<file path="config.mk">
export PLATFORM = ihp-sg13g2
export DESIGN_NAME = spi_regfile
export DESIGN_NICKNAME = d
export VERILOG_FILES = /design/src/rtl/spi_regfile.sv
export SDC_FILE = /design/constraint.sdc
export NUM_CORES = 1
export LEC_CHECK = 0
export BUFFER_PORTS_ARGS = -buffer_cell sg13g2_buf_2
export CORE_ASPECT_RATIO = 0.6
export CORE_MARGIN = 22
export CORE_UTILIZATION = 25
export DETAILED_ROUTE_END_ITERATION = 8
export RECOVER_POWER = 25
export SLEW_MARGIN = 10
export SYNTH_ARGS = -nofsm -noshare
export SYNTH_HDL_FRONTEND = slang
export SYNTH_SLANG_ARGS = --single-unit
</file>
<file path="constraint.sdc">
create_clock -name clk -period 1.15 [get_ports clk]
set_input_delay 0 -clock clk [delete_from_list [all_inputs] [get_ports clk]]
set_output_delay 0 -clock clk [all_outputs]
set_load 0.005 [all_outputs]
</file>
<file path="src/rtl/spi_regfile.sv">
`default_nettype none
// ============================================================================
// Module   : spi_regfile
// Brief    : SPI mode-0 peripheral with a register bank, oversampled on clk.
// Revision : 1.0 - initial release
// ============================================================================
module spi_regfile #(
  parameter int ADDR_W      = 7,
  parameter int DATA_W      = 8,
  parameter int NUM_REGS    = 5,
  parameter int SYNC_STAGES = 2
) (
  input  logic                       clk,
  input  logic                       rst,
  input  logic                       sclk,
  input  logic                       cs,
  input  logic                       copi,
  output logic                       cipo,
  output logic                       cipo_oe,
  output logic [NUM_REGS*DATA_W-1:0] regs_out,
  output logic [NUM_REGS-1:0]        wr_strobe,
  output logic                       frame_err
);

  localparam int FRAME = 1 + ADDR_W + DATA_W;
  localparam int CNT_W = $clog2(FRAME + 2);
  localparam logic [CNT_W-1:0] CNT_CMD   = CNT_W'(ADDR_W + 1);
  localparam logic [CNT_W-1:0] CNT_FRAME = CNT_W'(FRAME);
  localparam logic [CNT_W-1:0] CNT_OVR   = CNT_W'(FRAME + 1);

  localparam logic [1:0] ST_IDLE = 2'd0;
  localparam logic [1:0] ST_CMD  = 2'd1;
  localparam logic [1:0] ST_DATA = 2'd2;
  localparam logic [1:0] ST_DONE = 2'd3;

  logic [SYNC_STAGES-1:0] sclk_sync_q, sclk_sync_d;
  logic [SYNC_STAGES-1:0] cs_sync_q, cs_sync_d;
  logic [SYNC_STAGES-1:0] copi_sync_q, copi_sync_d;

  logic [1:0]             state_q, state_d;
  logic [CNT_W-1:0]       cnt_q, cnt_d, cnt_inc;
  logic [FRAME-1:0]       rx_q, rx_d, rx_next;
  logic [DATA_W-1:0]      tx_q, tx_d, rd_word;
  logic                   rd_active_q, rd_active_d;
  logic                   cipo_q, cipo_d;
  logic                   cipo_oe_q, cipo_oe_d;
  logic [DATA_W-1:0]      regs_q [NUM_REGS];
  logic [DATA_W-1:0]      regs_d [NUM_REGS];
  logic [NUM_REGS-1:0]    wr_strobe_q, wr_strobe_d;
  logic                   frame_err_q, frame_err_d;

  logic sclk_rise, sclk_fall, cs_rise, cs_fall, cs_active, copi_bit;
  logic framing, bit_tick;

  // Bit 0 of each chain takes the pin; the top two bits feed edge detection.
  always_comb begin
    sclk_sync_d = {sclk_sync_q[SYNC_STAGES-2:0], sclk};
    cs_sync_d   = {cs_sync_q[SYNC_STAGES-2:0], cs};
    copi_sync_d = {copi_sync_q[SYNC_STAGES-2:0], copi};
  end

  always_ff @(posedge clk or negedge rst) begin
    if (!rst) begin
      sclk_sync_q <= '0;
      cs_sync_q   <= '1;
      copi_sync_q <= '0;
    end else begin
      sclk_sync_q <= sclk_sync_d;
      cs_sync_q   <= cs_sync_d;
      copi_sync_q <= copi_sync_d;
    end
  end

  assign sclk_rise = !sclk_sync_q[SYNC_STAGES-1] &&  sclk_sync_q[SYNC_STAGES-2];
  assign sclk_fall =  sclk_sync_q[SYNC_STAGES-1] && !sclk_sync_q[SYNC_STAGES-2];
  assign cs_fall   =  cs_sync_q[SYNC_STAGES-1]   && !cs_sync_q[SYNC_STAGES-2];
  assign cs_rise   = !cs_sync_q[SYNC_STAGES-1]   &&  cs_sync_q[SYNC_STAGES-2];
  assign cs_active = !cs_sync_q[SYNC_STAGES-2];
  assign copi_bit  = copi_sync_q[SYNC_STAGES-1];

  assign framing  = (state_q != ST_IDLE);
  assign bit_tick = sclk_rise && cs_active && framing;
  assign cnt_inc  = (cnt_q == CNT_OVR) ? cnt_q : cnt_q + CNT_W'(1);
  assign rx_next  = {rx_q[FRAME-2:0], copi_bit};

  always_ff @(posedge clk or negedge rst) begin
    if (!rst) state_q <= ST_IDLE;
    else      state_q <= state_d;
  end

  always_comb begin
    state_d = state_q;
    if (cs_fall) begin
      state_d = ST_CMD;
    end else if (cs_rise) begin
      state_d = ST_IDLE;
    end else if (bit_tick) begin
      case (state_q)
        ST_CMD:  if (cnt_inc == CNT_CMD)   state_d = ST_DATA;
        ST_DATA: if (cnt_inc == CNT_FRAME) state_d = ST_DONE;
        ST_DONE: state_d = ST_DONE;
        default: state_d = state_q;
      endcase
    end
  end

  // Value presented for a read; unimplemented addresses read as zero.
  always_comb begin
    rd_word = '0;
    for (int k = 0; k < NUM_REGS; k++) begin
      if (rx_next[ADDR_W-1:0] == ADDR_W'(k)) rd_word = regs_q[k];
    end
  end

  always_comb begin
    cnt_d       = cnt_q;
    rx_d        = rx_q;
    tx_d        = tx_q;
    rd_active_d = rd_active_q;
    cipo_d      = cipo_q;
    cipo_oe_d   = cipo_oe_q;
    regs_d      = regs_q;
    wr_strobe_d = '0;
    frame_err_d = 1'b0;
    if (cs_fall) begin
      cnt_d       = '0;
      rx_d        = '0;
      tx_d        = '0;
      rd_active_d = 1'b0;
      cipo_d      = 1'b0;
      cipo_oe_d   = 1'b0;
    end else if (cs_rise) begin
      if (framing) begin
        rd_active_d = 1'b0;
        cipo_d      = 1'b0;
        cipo_oe_d   = 1'b0;
        // Commit only exact-length frames; an empty frame is a cs glitch.
        if (cnt_q == CNT_FRAME) begin
          if (rx_q[FRAME-1]) begin
            for (int k = 0; k < NUM_REGS; k++) begin
              if (rx_q[FRAME-2 -: ADDR_W] == ADDR_W'(k)) begin
                regs_d[k]      = rx_q[DATA_W-1:0];
                wr_strobe_d[k] = 1'b1;
              end
            end
          end
        end else if (cnt_q != '0) begin
          frame_err_d = 1'b1;
        end
      end
    end else if (bit_tick) begin
      cnt_d = cnt_inc;
      if (cnt_q < CNT_FRAME) rx_d = rx_next;
      if (cnt_inc == CNT_CMD && !rx_next[ADDR_W]) begin
        rd_active_d = 1'b1;
        tx_d        = rd_word;
      end
      if (cnt_inc == CNT_OVR) begin
        rd_active_d = 1'b0;
        cipo_d      = 1'b0;
        cipo_oe_d   = 1'b0;
      end
    end else if (sclk_fall && rd_active_q && framing) begin
      cipo_d    = tx_q[DATA_W-1];
      tx_d      = tx_q << 1;
      cipo_oe_d = 1'b1;
    end
  end

  always_ff @(posedge clk or negedge rst) begin
    if (!rst) begin
      cnt_q       <= '0;
      rx_q        <= '0;
      tx_q        <= '0;
      rd_active_q <= 1'b0;
      cipo_q      <= 1'b0;
      cipo_oe_q   <= 1'b0;
      wr_strobe_q <= '0;
      frame_err_q <= 1'b0;
      for (int k = 0; k < NUM_REGS; k++) regs_q[k] <= '0;
    end else begin
      cnt_q       <= cnt_d;
      rx_q        <= rx_d;
      tx_q        <= tx_d;
      rd_active_q <= rd_active_d;
      cipo_q      <= cipo_d;
      cipo_oe_q   <= cipo_oe_d;
      wr_strobe_q <= wr_strobe_d;
      frame_err_q <= frame_err_d;
      regs_q      <= regs_d;
    end
  end

  generate
    for (genvar k = 0; k < NUM_REGS; k++) begin : g_regs_out
      assign regs_out[k*DATA_W +: DATA_W] = regs_q[k];
    end
  endgenerate

  assign cipo      = cipo_q;
  assign cipo_oe   = cipo_oe_q;
  assign wr_strobe = wr_strobe_q;
  assign frame_err = frame_err_q;

endmodule
`default_nettype wire
</file>
Yosys cells after proc, flatten, opt, wreduce, memory -nomap -nowiden

Index checks and enable logic that the tools add are counted.

Register bits: 86
Input port bits: 5
Output and inout bits: 48
Logic and storage cells: 132

Add/subtract/negate cells: 1
Magnitude comparators: 1
Eq/ne operators: 22
Mux-type cells: 54
Bitwise logic cells: 1
Reduce and logical (&&, ||, !) cells: 36

Operators with widths:

| kind                                                             | number |
|---|---|
| 8-bit two-way mux                                                | 10 |
| 16-bit two-way mux                                               | 4 |
| 5-bit two-way mux                                                | 9 |
| 6-bit AND reduction                                              | 5 |
| 7-bit by 2-bit == test with 1-bit output (second input constant) | 4 |
| 1-bit two-way mux                                                | 25 |
| 5-bit == test (second input constant)                            | 4 |
| 7-bit by 1-bit == test with 1-bit output (second input constant) | 2 |
| 7-bit by 3-bit == test with 1-bit output (second input constant) | 2 |
| 7-bit zero test                                                  | 2 |
| 3-bit AND reduction                                              | 4 |
| 2-bit two-way mux                                                | 5 |
| 5-bit nonzero test                                               | 2 |
| 1-bit logical AND                                                | 9 |
| 4-bit inequality test (second input constant)                    | 2 |
| 4-bit nonzero test                                               | 2 |
| 2-bit one-hot mux with 3 select lines                            | 1 |
| 2-bit nonzero test                                               | 3 |
| 3-bit nonzero test                                               | 2 |
| 5-bit by 1-bit adder with 5-bit output (second input constant)   | 1 |
| 5-bit by 4-bit == test with 1-bit output (second input constant) | 1 |
| 1-bit zero test                                                  | 5 |
| 5-bit < comparator (second input constant)                       | 1 |
| 2-bit == test (second input constant)                            | 2 |
| other kinds (8)                                                  | 8 |

Depth between registers and ports, before layout

Word-level depth: 10
Depth in mapped cells: 7
Depth with buffers taken out: 5

Least setup slack after synthesis

OpenSTA, ideal clock, no wires.

Kind: reg2reg
Start point: register cnt_q[1]
End point: register regs_q, in the netlist regs_out[0]
Library setup time: 0.123 ns
Data arrival time: 1.124 ns
Data required time: 1.027 ns
Slack: -0.097 ns
Cell stages (with the launch flop): 5
Path buffers: 0
Clock period less this slack: 1.247 ns
Cell sequence: dfrbpq_1 -> nor2_2 -> nand4_1 -> nor4_2 -> mux2_1

Longest elaborated chain between the ends: 2

RTL lines:

| element                       | RTL line | text |
|---|---|---|
| from (decl)                   | 41       | `logic [CNT_W-1:0] cnt_q, cnt_d, cnt_inc;` |
| from (signal assigned)        | 182      | `cnt_q <= cnt_d;` |
| 5-bit == test                 | 138      | `if (cnt_q == CNT_FRAME) begin` |
| 6-bit AND reduction (no line) | n/a      |  |
| to (signal assigned)          | 190      | `regs_q <= regs_d;` |
| to (decl)                     | 47       | `logic [DATA_W-1:0] regs_q [NUM_REGS];` |

Every way passes these cells.
A chain may end at the register's enable or synchronous reset.

Worst setup path after layout

Start point: register cnt_q[3]
End point: register regs_q, in the netlist regs_out[8]

The elaborated chain is that of the path after synthesis.

==> flow_metrics.py <==
metrics = {
    "hold_path": {
        "hp-start": "copi",
        "worstHoldPathType": "input port to register",
    },
    "floorplanning": {
        "num_rows": 34,
        "core-area_um2": 28200,
        "die-area_um2": 46300,
        "ios": 53,
        "initial_core_util": 0.256,
        "tap_cells": 0,
        "dieWidth_um": 264,
        "die_y_um": 176,
    },
    "setup_path": {
        "crit_buf_inv": 1,
        "slowest_stage": "nand4_1",
        "critPathKind": "register to register",
        "worstPathRequired_ns": 1.32,
        "startpoint": "cnt_q[3]$_DFFE_PN0P_",
        "worst-path-max-fanout": 8,
        "cp_top_family": "simple AND/OR/NAND/NOR gates",
        "slowest_delay_ns": 0.20,
        "end_kind": "register",
        "rr_startpoint": "cnt_q[3]$_DFFE_PN0P_",
        "cp.arrival_ns": 1.37,
        "start_kind": "register",
        "crit_chain": "nor2_2 -> nand4_1 -> nor3_2 -> and3_1 -> buf_8 -> mux2_1",
    },
    "power": {
        "p_leak_nw": 1230,
        "finalPower_mw": 7.44,
        "ir_drop_v": 0.0169,
        "power_density_nw_per_um2": 774,
    },
    "synth": {
        "synth_seq_area_share": 0.583,
        "synth_top_area_cell": "dfrbpq_1",
        "syn_inst": 358,
        "synth_area_um2": 7230,
        "yosysWarnings": 1,
        "avgSynthCellArea_um2": 20.2,
        "ys_types": 27,
        "synth_fp_nets": 363,
        "yosysTopAreaCellShare": 0.583,
        "synth-seq-cells": 86,
        "synth_area_leaders": "dfrbpq_1, mux2_1, nand2_1",
    },
    "timing": {
        "drv_slew": 0,
        "min_period_ns": 1.20,
        "finalClockSkew_ns": 0.00715,
        "rsz0062_at_grt": "true",
        "worst_pin_slew_ns": 0.245,
        "hold_viol": 0,
        "finalSetupViolations": 40,
        "slew_headroom": 0.902,
        "drv_fanout": 1,
        "finalCritPeriodShare": 1.04,
        "clock.fmax_ghz": 0.834,
        "whs_ns": 0.168,
        "worst_slack_ns": -0.0494,
        "finalSetupTns_ns": -0.626,
    },
    "clocking": {
        "numCtsBuffers": 17,
        "insertion_delay_ns": 0.30,
        "cts_root_buf": "buf_8",
        "cts.sinks": 86,
        "ctsHtreeMaxLevel": 4,
        "cts_tree": "built",
        "cts.clk_slew.worst_paths_ns": 0.03,
        "cts_max_path_buffers": 2,
    },
    "routing": {
        "drc": 0,
        "ant_nets": 0,
        "wl_metal4_um": 217,
        "drtPass1Iterations": 4,
        "viasPerCell": 6.14,
        "metal2Wirelength_um": 8340,
        "dr_wl_metal3_um": 8580,
        "vias": 3289,
        "wl_per_cell_um": 32.0,
        "drtIter0Drc": 185,
        "routed_wl_um": 17100,
    },
    "global_routing": {
        "grt_pass1_wl_um": 24900,
        "first_global_vias": 3420,
        "top_usage_layer": "Metal2",
        "use_metal3": 0.0926,
        "grt-ovfl-total": 0,
        "use_metal2": 0.104,
        "antenna_found_initial": 0,
        "track_usage": 0.0488,
        "grt_start_max_net_pins": 17,
        "grt_util_metal4": 0,
    },
    "run_status": {
        "status": "finished with violations",
        "violations": "max-fanout violations, negative setup slack",
    },
    "finish": {
        "area_growth_pct": 33.0,
        "fin_nets": 529,
        "n_antenna_cell": 0,
        "design_area_um2": 9610,
        "layout_common_cells": "dfrbpq_1, buf_1, buf_2",
        "layout_commonest_cell": "dfrbpq_1",
        "fillers": 1787,
        "layout-drive-gt1-share": 0.267,
    },
    "placement": {
        "dpl_cell_area_um2": 8360,
        "place.detailed.hpwl_um": 13300,
        "io_buffers": 52,
        "gp_congestion": 0.507,
        "dpl_worst_slack_ns": -0.0510,
    },
    "run": {
        "drv_cap": 0,
    },
}
layout make-up:
cell class | instances | area (µm²) | share of cell area
Clock buffer | 21 | 778 | 0.0810
Inverter | 9 | 54.4 | 0.00566
Sequential cell | 86 | 4230 | 0.440
Timing Repair Buffer | 160 | 1560 | 0.162
Clock inverter | 10 | 54.4 | 0.00566
Multi-Input combinational cell | 250 | 2930 | 0.305
synthesized netlist by cell type:
library cell,n
o21ai_1,21
and3_1,3
and2_1,10
nand4_1,4
a22oi_1,14
inv_2,1
dfrbpq_1,86
nand3_1,13
nor4_1,3
inv_1,8
nand2_2,1
buf_4,2
nand2b_1,6
nor4_2,4
nand3b_1,11
mux2_1,58
nor2b_1,9
nor3_1,4
nor2_2,3
buf_2,4
a21oi_1,24
or2_1,1
nor2_1,17
buf_1,7
nand2_1,41
a221oi_1,1
a21o_1,2
worst register-to-register path, delay by kind of cell (launching register included):
family	cells	stage delay, ns
simple gates	4	0.61
flops	1	0.19
mux	1	0.17
buf+inv	1	0.10
cells by family after synthesis:
family	after synthesis	share of synthesized area
AOI/OAI and AO/OA	62	0.0830
buffers and inverters	22	0.0231
DFF	86	0.583
muxes	58	0.146
and+or+nand+nor	130	0.165
stage by stage:
step / std cells / util
3_3_place_gp: 478 / 0.296
2_1_floorplan: 358 / -
6_report: 536 / 0.341
4_1_cts: 524 / 0.333
3_5_place_dp: 478 / 0.296
5_1_grt: 536 / 0.341
worst paths after layout:
check,to,slack [ns],depth (start not counted)
setup / recovery,regs_out[8]$_DFFE_PN0P_,-0.05,6
hold / removal,copi_sync_q[0]$_DFF_PN0_,0.17,2
setup reg to reg,regs_out[8]$_DFFE_PN0P_,-0.05,6
hold reg to reg,copi_sync_q[1]$_DFF_PN0_,0.20,0
max in group asynchronous,tx_q[2]$_DFFE_PN0P_,0.31,4
min in group asynchronous,rx_q[0]$_DFFE_PN0P_,0.39,2
power by group:
part           internal (mW)  total [mW]  switching (mW)
registers               4.07        4.08          0.0128
logic                 0.0963       0.234           0.138
clock network           2.15        3.13           0.981
total                   6.31        7.44            1.13
layer usage:
layer   up-vias  share of wire
Metal1     1693              -
Metal2     1546           0.49
Metal3       50           0.50
Metal4        0          0.013
Metal5        -              0
sequential cells by signal, summed over array words and instances, names as in the netlist:
| name | count |
|---|---|
| regs_out | 40 |
| frame_err | 1 |
| cs_sync_q | 2 |
| copi_sync_q | 2 |
| rd_active_q | 1 |
| tx_q | 8 |
| state_q | 2 |
| cipo_oe | 1 |
| wr_strobe | 5 |
| cnt_q | 5 |
| sclk_sync_q | 2 |
| rx_q | 16 |
| cipo | 1 |
timing repair:
action,in CTS,in global routing
pin swaps,11,18
cloned,0,0
resized for setup,12,29
setup buffers,11,12
setup endpoints to repair,41,74
hold buffers,4,0
hold endpoints to repair,5,0
Power figures use the tool's default switching activity.
